--- src/rtl/cpu_run_ctrl.sv ---
// CPU run controller: sequences the core's reset and clock enable and
// supports free-run, single-step, counted-run and soft-reset operations.
module cpu_run_ctrl #(
    parameter int CNT_W      = 16,
    parameter int RST_HOLD   = 4,
    parameter int DEF_CYCLES = 100
) (
    input  logic             clk,
    input  logic             rst,
    input  logic [1:0]       mode,
    input  logic             start,
    input  logic             stop,
    input  logic [CNT_W-1:0] n_cycles,
    output logic             cpu_rst,
    output logic             cpu_ce,
    output logic             busy,
    output logic             done,
    output logic [CNT_W-1:0] cycle_cnt
);

    localparam int                HOLD_W    = (RST_HOLD > 1) ? $clog2(RST_HOLD) : 1;
    localparam logic [HOLD_W-1:0] HOLD_LAST = (RST_HOLD > 1) ? HOLD_W'(RST_HOLD - 1) : '0;
    localparam logic [CNT_W-1:0]  DEF_N     = CNT_W'(DEF_CYCLES);

    typedef enum logic [2:0] {
        S_HOLD,
        S_IDLE,
        S_RUN,
        S_STEP,
        S_DONE
    } state_t;

    typedef enum logic [1:0] {
        M_FREE  = 2'b00,
        M_STEP  = 2'b01,
        M_COUNT = 2'b10,
        M_SOFT  = 2'b11
    } mode_t;

    state_t            r_state;
    logic [HOLD_W-1:0] r_hold_cnt;
    logic              r_counted;
    logic              r_soft;
    logic [CNT_W-1:0]  r_n;
    logic [CNT_W-1:0]  r_cnt;
    logic              r_cpu_rst;
    logic              r_cpu_ce;
    logic              r_busy;
    logic              r_done;

    mode_t             w_mode;
    logic [CNT_W:0]    w_cnt_inc;
    logic [CNT_W-1:0]  w_cnt_sat;
    logic              w_last;
    logic              w_hold_end;

    // Next-count arithmetic and end-of-phase conditions
    always_comb begin
        w_mode     = mode_t'(mode);
        w_cnt_inc  = {1'b0, r_cnt} + (CNT_W + 1)'(1);
        w_cnt_sat  = (&r_cnt) ? r_cnt : w_cnt_inc[CNT_W-1:0];
        // The cycle now in progress is the N-th enabled cycle of a counted run
        w_last     = r_counted && (w_cnt_inc == {1'b0, r_n});
        w_hold_end = (r_hold_cnt >= HOLD_LAST);
    end

    // Run-control state machine with registered outputs
    always_ff @(posedge clk or posedge rst) begin
        if (rst) begin
            r_state    <= S_HOLD;
            r_hold_cnt <= '0;
            r_counted  <= 1'b0;
            r_soft     <= 1'b0;
            r_n        <= '0;
            r_cnt      <= '0;
            r_cpu_rst  <= 1'b1;
            r_cpu_ce   <= 1'b0;
            r_busy     <= 1'b0;
            r_done     <= 1'b0;
        end else begin
            r_done <= 1'b0;
            case (r_state)
                S_HOLD: begin
                    if (w_hold_end) begin
                        r_cpu_rst  <= 1'b0;
                        r_hold_cnt <= '0;
                        // A soft reset completes through DONE so it reports with a pulse
                        if (r_soft) begin
                            r_soft  <= 1'b0;
                            r_done  <= 1'b1;
                            r_state <= S_DONE;
                        end else begin
                            r_state <= S_IDLE;
                        end
                    end else begin
                        r_hold_cnt <= r_hold_cnt + HOLD_W'(1);
                    end
                end

                S_IDLE: begin
                    if (start) begin
                        r_cnt     <= '0;
                        r_counted <= (w_mode == M_COUNT);
                        r_n       <= (n_cycles == '0) ? DEF_N : n_cycles;
                        case (w_mode)
                            M_FREE, M_COUNT: begin
                                r_state  <= S_RUN;
                                r_cpu_ce <= 1'b1;
                                r_busy   <= 1'b1;
                            end
                            M_STEP: begin
                                r_state  <= S_STEP;
                                r_cpu_ce <= 1'b1;
                                r_busy   <= 1'b1;
                            end
                            M_SOFT: begin
                                r_state    <= S_HOLD;
                                r_cpu_rst  <= 1'b1;
                                r_hold_cnt <= '0;
                                r_soft     <= 1'b1;
                            end
                            default: ;
                        endcase
                    end
                end

                S_RUN: begin
                    // cpu_ce is high for the whole RUN state, so every cycle counts;
                    // stop and the final counted cycle share one exit path
                    r_cnt <= w_cnt_sat;
                    if (stop || w_last) begin
                        r_state  <= S_DONE;
                        r_cpu_ce <= 1'b0;
                        r_busy   <= 1'b0;
                        r_done   <= 1'b1;
                    end
                end

                S_STEP: begin
                    r_cnt    <= w_cnt_sat;
                    r_state  <= S_DONE;
                    r_cpu_ce <= 1'b0;
                    r_busy   <= 1'b0;
                    r_done   <= 1'b1;
                end

                S_DONE: begin
                    r_state <= S_IDLE;
                end

                default: begin
                    r_state    <= S_HOLD;
                    r_hold_cnt <= '0;
                    r_cpu_rst  <= 1'b1;
                    r_cpu_ce   <= 1'b0;
                    r_busy     <= 1'b0;
                end
            endcase
        end
    end

    assign cpu_rst   = r_cpu_rst;
    assign cpu_ce    = r_cpu_ce;
    assign busy      = r_busy;
    assign done      = r_done;
    assign cycle_cnt = r_cnt;

endmodule
--- config.mk ---
export PLATFORM = ihp-sg13g2
export DESIGN_NAME = cpu_run_ctrl
export DESIGN_NICKNAME = d
export VERILOG_FILES = /design/src/rtl/cpu_run_ctrl.sv
export SDC_FILE = /design/constraint.sdc
export NUM_CORES = 1
export LEC_CHECK = 0
export BUFFER_PORTS_ARGS = -buffer_cell sg13g2_buf_4
export CELL_PAD_IN_SITES_DETAIL_PLACEMENT = 1
export CELL_PAD_IN_SITES_GLOBAL_PLACEMENT = 1
export CORE_MARGIN = 20
export CORE_UTILIZATION = 47
export CTS_BUF_LIST = sg13g2_buf_8
export DETAILED_ROUTE_END_ITERATION = 8
export PLACE_DENSITY = 0.88
export SKIP_LAST_GASP = 1
export SLEW_MARGIN = 10
export SYNTH_ARGS = -nofsm -noshare
export SYNTH_HDL_FRONTEND = slang
export SYNTH_SLANG_ARGS = --single-unit
export TNS_END_PERCENT = 20
--- constraint.sdc ---
create_clock -name clk -period 1.92 [get_ports clk]
set_input_delay 0.192 -clock clk [delete_from_list [all_inputs] [get_ports clk]]
set_output_delay 0.192 -clock clk [all_outputs]
set_load 0.01 [all_outputs]
# --- Word-level counts from Yosys, hierarchy flattened ---
# Index checks and enable logic that the tools add are counted.
totals:
  input_bits: 22
  out_inout_bits: 20
  ff_bits: 42
op_classes:
  n_reduce_logical: 20
  n_eq_ne: 14
  bitwise: 2
  n_addsub: 2
  mux: 27
  n_lt_le_gt_ge: 1
op_table:
  columns: ["operator", "count"]
  rows:
  - ["16-bit two-way mux", 3]
  - ["16-bit case mux with 2 select lines", 1]
  - ["16-bit by 1-bit adder with 17-bit output, second input constant", 1]
  - ["17-bit by 16-bit == test with 1-bit output", 1]
  - ["16-bit logical NOT", 1]
  - ["16-bit AND reduction", 1]
  - ["3-bit case mux with 5 select lines", 1]
  - ["3-bit two-way mux", 4]
  - ["2-bit != test, second input constant", 6]
  - ["4-bit AND reduction", 3]
  - ["1-bit two-way mux", 9]
  - ["1-bit case mux with 3 select lines", 3]
  - ["3-bit case mux with 3 select lines", 1]
  - ["3-bit AND reduction", 3]
  - ["3-bit by 2-bit == test with 1-bit output, second input constant", 2]
  - ["2-bit two-way mux", 3]
  - ["2-bit case mux with 3 select lines", 1]
  - ["2-bit OR reduction", 3]
  - ["3-bit OR reduction", 2]
  - ["2-bit == test, second input constant", 2]
  - ["2-bit nonzero test", 2]
  - ["3-bit by 1-bit == test with 1-bit output, second input constant", 1]
  - ["3-bit == test, second input constant", 1]
  - ["3-bit logical NOT", 1]
  - ["other kinds (9)", 10]

# --- Depth between registers and ports, before layout ---
# Gate-level depths: netlist (run 1).
depth:
  ltp_word: 6
  ltp_mapped: 9
  mapped_depth_nobuf: 7

# --- Worst setup path before layout (run 1) ---
# Ideal clock, no wire load.
synth_path:
  kind: "register to register"
  startpoint: "reg r_cnt[5] (netlist: cycle_cnt[5])"
  endpoint: "reg r_done (netlist: done)"
  arrival_time_ns: 1.416
  stages_incl_launch_ff: 9
  synth_period_minus_slack_ns: 1.535
  slack_ns: 0.385
  t_required_ns: 1.802
  path_cell_list: "dfrbpq_1 > nand4_1 > buf_2 > nor4_2 > mux2_1 > a22oi_1 > nand4_1 > nand4_1 > and3_1"
synth_between:
  elab_chain_cells: 6
synth_rtl:
  columns: ["item", "line_no", "source"]
  rows:
  - ["from (decl)", "45", "logic [CNT_W-1:0] r_cnt;"]
  - ["from (signal assigned)", "130", "r_cnt <= w_cnt_sat;"]
  - ["from (signal assigned)", "140", "r_cnt <= w_cnt_sat;"]
  - ["16-bit by 1-bit adder with 17-bit output", "60", "w_cnt_inc = {1'b0, r_cnt} + (CNT_W + 1)'(1);"]
  - ["17-bit by 16-bit == test with 1-bit output", "63", "w_last = r_counted && (w_cnt_inc == {1'b0, r_n});"]
  - ["1-bit logical AND", "63", null]
  - ["1-bit logical OR", "131", "if (stop || w_last) begin"]
  - ["1-bit two-way mux", "131", null]
  - ["1-bit case mux with 3 select lines", "82", "case (r_state)"]
  - ["to (signal assigned)", "81", "r_done <= 1'b0;"]
  - ["to (signal assigned)", "90", "r_done <= 1'b1;"]
  - ["to (signal assigned)", "135", "r_done <= 1'b1;"]
  - ["to (decl)", "49", "logic r_done;"]
# No other way between the ends.
# A chain may end at the register's enable or synchronous reset.

# --- Worst setup path in the final report (run 1) ---
layout_path:
  startpoint: "reg r_cnt[1] (netlist: cycle_cnt[1])"
  endpoint: "reg r_busy (netlist: busy)"
layout_between:
  elab_chain_cells: 6
layout_rtl:
  columns: ["item", "line_no", "source"]
  rows:
  - ["16-bit by 1-bit adder with 17-bit output", "60", null]
  - ["17-bit by 16-bit == test with 1-bit output", "63", null]
  - ["1-bit logical AND", "63", null]
  - ["1-bit logical OR", "131", null]
  - ["2-bit != test (no source line)", null, null]
  - ["4-bit AND reduction (no source line)", null, null]
  - ["to (signal assigned)", "78", "r_busy <= 1'b0;"]
  - ["to (signal assigned)", "134", "r_busy <= 1'b0;"]
  - ["to (signal assigned)", "143", "r_busy <= 1'b0;"]
  - ["to (decl)", "48", "logic r_busy;"]
# No other way between the ends.

==> reports/metrics.cfg, run 1 <==
[run_status]
status = finished clean

[worst_setup_path]
end_kind = register
cp-start-kind = register
path_cells = nand3_1 -> nor4_1 -> xnor2_1 -> and4_1 -> nand4_1 -> nand4_1 -> a221oi_1
worstSetupPathDepth = 7
critical_path.top_delay_family = simple AND/OR/NAND/NOR gates
crit_arrival_ns = 1.78
cp_common_cell = nand4_1
cp_slowest_stage_delay_ns = 0.36
critPathMaxFanout = 6
path_buf_inv = 0
criticalPathCategory = register to register
worst_path_max_delay_cell = nor4_1
reg2regPathDepth = 7
required_ns = 1.94

[sta]
drv_fanout = 0
slew_headroom_pct = 87.0
rsz0062_at_grt = false
fin_ws_ns = 0.162
hold_ws_ns = 0.186
fmax_mhz = 569
finalSetupTns_ns = 0
period_needed_ns = 1.76
worst_pin_slew_ns = 0.325
finClkSkew_ns = 0.00276
drv_slew = 0
hold_viol = 0
fin_crit_sh_pct = 91.6
setup_viol_count_final = 0

[placed_design]
pre_cts_ws_ns = 0.171
place_congestion = 0.510
dp_hpwl_um = 8030
dp.cells = 352
port_buffers = 41
place_area_um2 = 5350

[logic_synthesis]
ys_seq_area_share_pct = 43.7
ys_types = 31
syn-cell-area_um2 = 4710
ys_seq_elements = 42
synth.yosys.warnings = 1
yosysTopAreaCell = dfrbpq_1
synthCells = 297
synth_top_area_share_pct = 43.7
syn_area_per_cell_um2 = 15.9
synthTopCellsByArea = dfrbpq_1, mux2_1, o21ai_1
syn_nets = 319

[floorplan]
dieArea_um2 = 19600
n_tap_cell = 0
die_y_um = 140
core_um2 = 9430
dieWidth_um = 140
start_util_pct = 50.0
boundaryPins = 42
rows = 25

[layout]
finalNonFillerCells = 369
n_antenna_cell = 0
drive_above_1_share_pct = 14.9
fin_nets = 387
utilization_pct = 59.5
area_delta_synth_final_pct = 19.1
final_area_um2 = 5620

[routing]
dr_wl_metal4_um = 264
dr.pass1.iters = 4
drc = 0
wl_per_cell_um = 27.2
postRouteAntennaNets = 0
metal2_length_um = 5310
viasPerCell = 6.34
wl_um = 10000
vias = 2338
drt-initial-drc-count = 151
wl_metal3_um = 4450

[pwr]
combPwrFrac_pct = 32.0
p_leak_nw = 232
vdd_drop_max_mv = 4.67
clkPwrFrac_pct = 16.8
power_mw = 3.47
switching_share_pct = 28.7
internal_power_mw = 2.47
share_seq_of_total_power_pct = 51.3
power_density_nw_per_um2 = 617
switching_power_uw = 994

[global_route]
grt_overflow_total = 0
grt_pass1_wl_um = 15900
grt_pass1_vias = 2422
antenna_found_initial = 0
grt_max_degree = 9
grt_use_total_pct = 7.24

[clock_tree]
cts.htree.levels = 3
clockBufferDepth = 2
cts_buffers = 9
cts_sinks = 42
holdBufCountCts = 0
clock_latency_ns = 0.17
cts_root_buf = buf_8
cts_tree = built
path_clk_slew_ns = 0.03

[worst_hold_path]
holdPathStages = 3
hold_path_class = primary input to register

[job]
maxCapViolCount = 0

==> path summary, 6_finish.rpt <==
check,from,endpoint,slack [ns]
max reg2reg,cycle_cnt[1],busy,0.16
max,cycle_cnt[1],busy,0.16
min in group asynchronous,rst,r_state[2],0.36
min reg2reg,r_counted,r_counted,0.30
max in group asynchronous,rst,cycle_cnt[12],1.09
min,n_cycles[5],r_n[5],0.19
==> registers in the layout, summed over array words and instances (netlist names) <==
name,count
r_counted,1
r_soft,1
busy,1
cpu_rst,1
r_hold_cnt,2
r_state,3
done,1
r_n,16
cycle_cnt,16
==> layout make-up <==
class	instances	area (um^2)
fillers	651	3820
multi-input cells	220	2370
flip-flops and latches	42	2060
repair buffers	74	842
clock buffers	9	212
inverters	18	98.0
clock inverters	6	32.7
==> synth_stat cells (all sizes together) <==
cell,instances
a21o,3
a21oi,11
a221oi,5
a22oi,6
and2,4
and3,5
and4,4
buf,17
dfrbpq,42
inv,18
mux2,20
nand2,27
nand2b,12
nand3,14
nand3b,7
nand4,9
nor2,19
nor2b,3
nor3,5
nor4,9
o21ai,36
or2,1
or3,4
xnor2,8
xor2,8
==> layer usage <==
metal	vias to the layer above	track usage, %	share of wire [%]
Metal1	1223	-	-
Metal2	1074	18.5	53
Metal3	41	11.4	44
Metal4	0	0.0239	2.6
Metal5	-	0	0
==> cell families (layout without fill, tap and decap cells) <==
group / Yosys count / after routing / share of synthesized area [%]
simple gates: 123 / 123 / 24.9
compound gates: 61 / 61 / 12.8
flops: 42 / 42 / 43.7
buf+inv: 35 / 107 / 6.00
mux: 20 / 20 / 7.74
xor+xnor: 16 / 16 / 4.93
==> power groups by stage <==
stage	sequential [mW]	clock (mW)	combinational (mW)
2_1_floorplan	1.73	0	0.814
4_1_cts	1.78	0.594	1.11
3_3_place_gp	1.78	0	1.06
5_1_grt	1.81	0.622	1.23
3_5_place_dp	1.79	0	1.11
6_report	1.78	0.581	1.11
==> cells in the final DEF, fill, tap and decap left out, types with 8 or more instances in the layout <==
master | netlist | layout
xor2_1 | 8 | 8
nand4_1 | 9 | 9
nor2_1 | 19 | 19
nand2b_1 | 12 | 12
xnor2_1 | 8 | 8
o21ai_1 | 36 | 36
nand3_1 | 14 | 14
inv_1 | 18 | 24
mux2_1 | 19 | 19
dfrbpq_1 | 42 | 42
buf_8 | 3 | 9
nand2_1 | 27 | 27
buf_4 | 1 | 42
buf_1 | 10 | 32
a21oi_1 | 11 | 11
==> worst register-to-register path, stage delays in order, from the launching register on <==
cell and delay [ns]:
dfrbpq_1 0.25, nand3_1 0.29, nor4_1 0.36, xnor2_1 0.12, and4_1 0.09, nand4_1 0.05, nand4_1 0.23, a221oi_1 0.20
==> repair_timing <==
item / in CTS / in global routing
setup endpoints to repair: 0 / 3
resized for setup: 0 / 0
setup buffers: 0 / 2
Power figures use the tool's default switching activity.
==> run 2, diff against run 1 <==
- clock period: 1.92 -> 1.9 ns (I/O delays scaled with it)
==> reports/metrics.cfg, run 2 (synthesized netlist as in run 1, its figures left out) <==
[run_status]
status = finished clean  ; unchanged

[worst_setup_path]
crit_path_end = r_state[2]  ; was busy
worstSetupPathDepth = 8  ; was 7
worst_path_max_delay_cell = dfrbpq_1  ; was nor4_1
cp_common_cell = nand4_1  ; unchanged
critPathMaxFanout = 8  ; was 6
cp_slowest_stage_delay_ns = 0.28  ; was 0.36 ns
end_kind = register  ; unchanged
reg2regPathDepth = 8  ; was 7
r2r_start = cycle_cnt[4]  ; was cycle_cnt[1]
crit_arrival_ns = 1.82  ; was 1.78 ns
required_ns = 1.95  ; was 1.94 ns
worstReg2RegEnd = r_state[2]  ; was busy
cp-start-kind = register  ; unchanged
reg2reg_slack_ns = 0.13  ; was 0.16 ns
startpoint = cycle_cnt[4]  ; was cycle_cnt[1]
path_buf_inv = 1  ; was 0
criticalPathCategory = register to register  ; unchanged
critical_path.top_delay_family = simple AND/OR/NAND/NOR gates  ; unchanged
path_cells = nand4_1 -> buf_1 -> nor3_2 -> mux2_2 -> a22oi_1 -> nand4_1 -> nand4_1 -> and3_1  ; was nand3_1 -> nor4_1 -> xnor2_1 -> and4_1 -> nand4_1 -> nand4_1 -> a221oi_1

[routing]
drc = 0  ; unchanged
viasPerCell = 6.53  ; was 6.34
wl_um = 10500  ; was 10000 um
wl_metal3_um = 4610  ; was 4450 um
postRouteAntennaNets = 0  ; unchanged
vias = 2396  ; was 2338
dr.pass1.iters = 4  ; unchanged
wl_per_cell_um = 28.6  ; was 27.2 um
drt-initial-drc-count = 178  ; was 151
metal2_length_um = 5500  ; was 5310 um
dr_wl_metal4_um = 383  ; was 264 um

[layout]
fill_cells = 650  ; was 651
fin_nets = 385  ; was 387
area_delta_synth_final_pct = 18.9  ; was 19.1%
n_antenna_cell = 0  ; unchanged
utilization_pct = 59.4  ; was 59.5%
finalNonFillerCells = 367  ; was 369
final_cell_mix = dfrbpq_1, buf_4, o21ai_1, buf_1, nand2_1  ; unchanged
drive_above_1_share_pct = 15.0  ; was 14.9%
final_common_cell = dfrbpq_1

[global_route]
use_metal2_pct = 19.5  ; was 18.5%
grt_pass1_vias = 2435  ; was 2422
grt_overflow_total = 0  ; unchanged
grtUsagemetal3_pct = 11.5  ; was 11.4%
grt_pass1_wl_um = 16400  ; was 15900 um
antenna_found_initial = 0  ; unchanged
grt_max_degree = 9  ; unchanged
gr-max-usage-layer = Metal2  ; unchanged
metal4_usage_pct = 0.239  ; was 0.0239%
grt_use_total_pct = 7.55  ; was 7.24%

[clock_tree]
cts_sinks = 42  ; unchanged
cts_buffers = 9  ; unchanged
path_clk_slew_ns = 0.03  ; about the same
cts_root_buf = buf_8  ; unchanged
holdBufCountCts = 0  ; unchanged
clockBufferDepth = 2  ; unchanged
clock_latency_ns = 0.18  ; was 0.17 ns
cts.htree.levels = 3  ; unchanged
cts_tree = built  ; unchanged

[sta]
hold_ws_ns = 0.183  ; was 0.186 ns
drv_slew = 0  ; unchanged
period_needed_ns = 1.77  ; was 1.76 ns
worst_pin_slew_ns = 0.325  ; about the same
hold_viol = 0  ; unchanged
fin_crit_sh_pct = 93.0  ; was 91.6%
finClkSkew_ns = 0.00508  ; was 0.00276 ns
drv_fanout = 0  ; unchanged
fin_ws_ns = 0.133  ; was 0.162 ns
rsz0062_at_grt = true  ; was false
slew_headroom_pct = 87.0  ; about the same
fmax_mhz = 566  ; was 569 MHz
setup_viol_count_final = 0  ; unchanged

[floorplan]
rows = 25  ; unchanged
dieArea_um2 = 19600  ; unchanged
dieWidth_um = 140  ; unchanged
core_um2 = 9430  ; unchanged
n_tap_cell = 0  ; unchanged
boundaryPins = 42  ; unchanged
die_y_um = 140  ; unchanged
start_util_pct = 50.0  ; unchanged

[placed_design]
place_congestion = 0.510  ; unchanged
dp.cells = 352  ; unchanged
dp_hpwl_um = 8070  ; was 8030 um
port_buffers = 41  ; unchanged
pre_cts_ws_ns = 0.155  ; was 0.171 ns

[worst_hold_path]
hold_path_class = primary input to register  ; unchanged
holdPathStages = 3  ; unchanged

[pwr]
power_density_nw_per_um2 = 630  ; was 617 nW/um^2
p_leak_nw = 232  ; about the same
vdd_drop_max_mv = 5.35  ; was 4.67 mV

[job]
maxCapViolCount = 0  ; unchanged

run 2: area by class of cell:
type	count	area, um^2	share of cell area (%)
clock inverters	6	32.7	0.583
multi-input cells	220	2380	42.5
clock buffers	9	212	3.79
inverters	18	98.0	1.75
flip-flops and latches	42	2060	36.7
repair buffers	72	820	14.6
run 2: through the flow:
stage / setup TNS [ns] / total power [mW] / instance area (um^2)
floorplan: 0 / 2.57 / 4710
detailed placement: 0 / 2.93 / 5350
global placement: 0 / 2.87 / 5350
finish: 0 / 3.53 / 5600
global route: -0.0295 / 3.72 / 5600
CTS: 0 / 3.55 / 5590
run 2: layer usage:
metal / vias up / share of wire (%)
Metal1: 1224 / -
Metal2: 1114 / 52
Metal3: 58 / 44
Metal4: 0 / 3.6
Metal5: - / 0
run 2: what timing repair did:
| action | 4_1_cts | 5_1_grt |
|---|---|---|
| endpoints found under the setup margin | 0 | 3 |
| resized for setup | 0 | 1 |
| setup buffers | 0 | 0 |
run 2: worst register-to-register path, stage by stage, from the launching register on:
cell and delay, ns:
dfrbpq_1 0.28, nand4_1 0.14, buf_1 0.18, nor3_2 0.25, mux2_2 0.24, a22oi_1 0.10, nand4_1 0.18, nand4_1 0.14
and3_1 0.14
run 2: worst min path at each step:
stage | start | to
6_report | n_cycles[5] | r_n[5]
5_1_grt | start | cycle_cnt[15]
4_1_cts | n_cycles[5] | r_n[5]
3_5_place_dp | r_counted | r_counted
3_3_place_gp | r_counted | r_counted
2_1_floorplan | r_counted | r_counted
run 2: where the power goes:
group | internal, mW | total, mW | switching (mW)
registers | 1.61 | 1.80 | 0.188
clock network | 0.357 | 0.595 | 0.237
logic | 0.532 | 1.14 | 0.604
==> run 3, diff against run 2 <==
- CORE_MARGIN: 20 -> 35
==> reports/metrics.cfg, run 3 (synthesized netlist as in run 1, its figures left out) <==
[pwr]
p_leak_nw = 240  ; was 232 nW
power_density_nw_per_um2 = 634  ; was 630 nW/um^2
power_mw = 3.54  ; was 3.53 mW
vdd_drop_max_mv = 7.05  ; was 5.35 mV

[routing]
viasPerCell = 6.42  ; was 6.53
wl_um = 11200  ; was 10500 um
drc = 0  ; unchanged
vias = 2350  ; was 2396
wl_per_cell_um = 30.7  ; was 28.6 um
dr_wl_metal4_um = 268  ; was 383 um
postRouteAntennaNets = 0  ; unchanged
drt-initial-drc-count = 119  ; was 178
wl_metal3_um = 4800  ; was 4610 um
highest_layer = Metal4  ; unchanged
dr.pass1.iters = 4  ; unchanged
metal2_length_um = 6150  ; was 5500 um

[floorplan]
dieWidth_um = 170  ; was 140 um
die_y_um = 170  ; was 140 um
n_tap_cell = 0  ; unchanged
core_um2 = 9430  ; unchanged
boundaryPins = 42  ; unchanged
dieArea_um2 = 28900  ; was 19600 um^2
rows = 25  ; unchanged
start_util_pct = 50.0  ; unchanged

[sta]
fin_ws_ns = 0.136  ; was 0.133 ns
drv_fanout = 0  ; unchanged
period_needed_ns = 1.76  ; was 1.77 ns
slew_headroom_pct = 87.9  ; was 87.0%
drv_slew = 0  ; unchanged
rsz0062_at_grt = true  ; unchanged
fmax_mhz = 567  ; was 566 MHz
worst_pin_slew_ns = 0.303  ; was 0.325 ns
finClkSkew_ns = 0.00577  ; was 0.00508 ns
hold_ws_ns = 0.187  ; was 0.183 ns
hold_viol = 0  ; unchanged
finalSetupTns_ns = 0  ; unchanged
setup_viol_count_final = 0  ; unchanged
fin_crit_sh_pct = 92.9  ; was 93.0%

[worst_setup_path]
cp-start-kind = register  ; unchanged
end_kind = register  ; unchanged
crit_arrival_ns = 1.81  ; was 1.82 ns
cp_slowest_stage_delay_ns = 0.26  ; was 0.28 ns
critPathMaxFanout = 8  ; unchanged
required_ns = 1.95  ; about the same
path_cells = nand4_1 -> buf_1 -> nor3_2 -> mux2_2 -> a22oi_1 -> nand4_1 -> nand4_1 -> and3_1  ; unchanged
cp_common_cell = nand4_1  ; unchanged
worst_path_max_delay_cell = dfrbpq_1  ; unchanged
criticalPathCategory = register to register  ; unchanged

[clock_tree]
path_clk_slew_ns = 0.03  ; about the same
cts_setup_buffers = 0  ; unchanged
cts_tree = built  ; unchanged
cts_sinks = 42  ; unchanged
cts_root_buf = buf_8  ; unchanged
cts_resized = 0  ; unchanged
holdBufCountCts = 0  ; unchanged
clockBufferDepth = 2  ; unchanged
cts.htree.levels = 3  ; unchanged
cts_buffers = 9  ; unchanged
clock_latency_ns = 0.18  ; about the same

[layout]
final_common_cell = dfrbpq_1  ; unchanged
utilization_pct = 59.3  ; was 59.4%
multiInputGateArea_um2 = 2380  ; about the same
n_antenna_cell = 0  ; unchanged
finalNonFillerCells = 366  ; was 367
regArea_um2 = 2060  ; unchanged
final_cell_mix = dfrbpq_1, buf_4, o21ai_1, buf_1, nand2_1  ; unchanged
area_delta_synth_final_pct = 18.6  ; was 18.9%
final_area_um2 = 5590  ; was 5600 um^2
drive_above_1_share_pct = 15.3  ; was 15.0%
fill_cells = 627  ; was 650
fin_nets = 384  ; was 385

[global_route]
grt_overflow_total = 0  ; unchanged
grt_pass1_wl_um = 17300  ; was 16400 um
grt_max_degree = 9  ; unchanged
grt_use_total_pct = 5.31  ; was 7.55%
antenna_found_initial = 0  ; unchanged
grt_pass1_vias = 2430  ; was 2435

[run_status]
status = finished clean  ; unchanged

[placed_design]
place_congestion = 0.503  ; was 0.510
port_buffers = 41  ; unchanged
place_area_um2 = 5340  ; was 5350 um^2
pre_cts_ws_ns = 0.161  ; was 0.155 ns
dp.cells = 351  ; was 352
dp_hpwl_um = 8930  ; was 8070 um

[worst_hold_path]
hold_path_class = primary input to register  ; unchanged

[job]
maxCapViolCount = 0  ; unchanged

==> run 3: layer usage <==
| metal | global-route usage (%) | vias to the layer above |
|---|---|---|
| Metal1 | - | 1218 |
| Metal2 | 14.0 | 1093 |
| Metal3 | 7.92 | 39 |
| Metal4 | 0 | 0 |
| Metal5 | 0 | - |
==> run 3: worst max-delay path: cells and delay by family, from the launching register on <==
| kind | cells | cell delay [ns] |
|---|---|---|
| multiplexers | 1 | 0.24 |
| buffers and inverters | 1 | 0.17 |
| AO/OA/AOI/OAI | 1 | 0.08 |
| flip-flops | 1 | 0.26 |
| AND/OR/NAND/NOR | 5 | 0.89 |
==> run 3: final cells by class <==
class / count / area share (%)
sequential: 42 / 36.8
timing repair buffer: 71 / 14.6
inverter: 18 / 1.75
clock inverter: 6 / 0.584
clock buffer: 9 / 3.80
multi-input combinational: 220 / 42.5
==> run 3: worst paths after layout <==
path	start	endpoint	slack, ns	cells past startpoint
min reg2reg	r_counted	r_counted	0.31	2
max in group asynchronous	rst	busy	1.07	4
max	cycle_cnt[4]	done	0.14	8
min in group asynchronous	rst	cycle_cnt[7]	0.36	2
max reg2reg	cycle_cnt[4]	done	0.14	8
min	n_cycles[5]	r_n[5]	0.19	3
==> run 3: power by group <==
part	switching [mW]	internal, mW
logic	0.608	0.533
clock network	0.239	0.357
registers	0.196	1.61
total	1.04	2.50
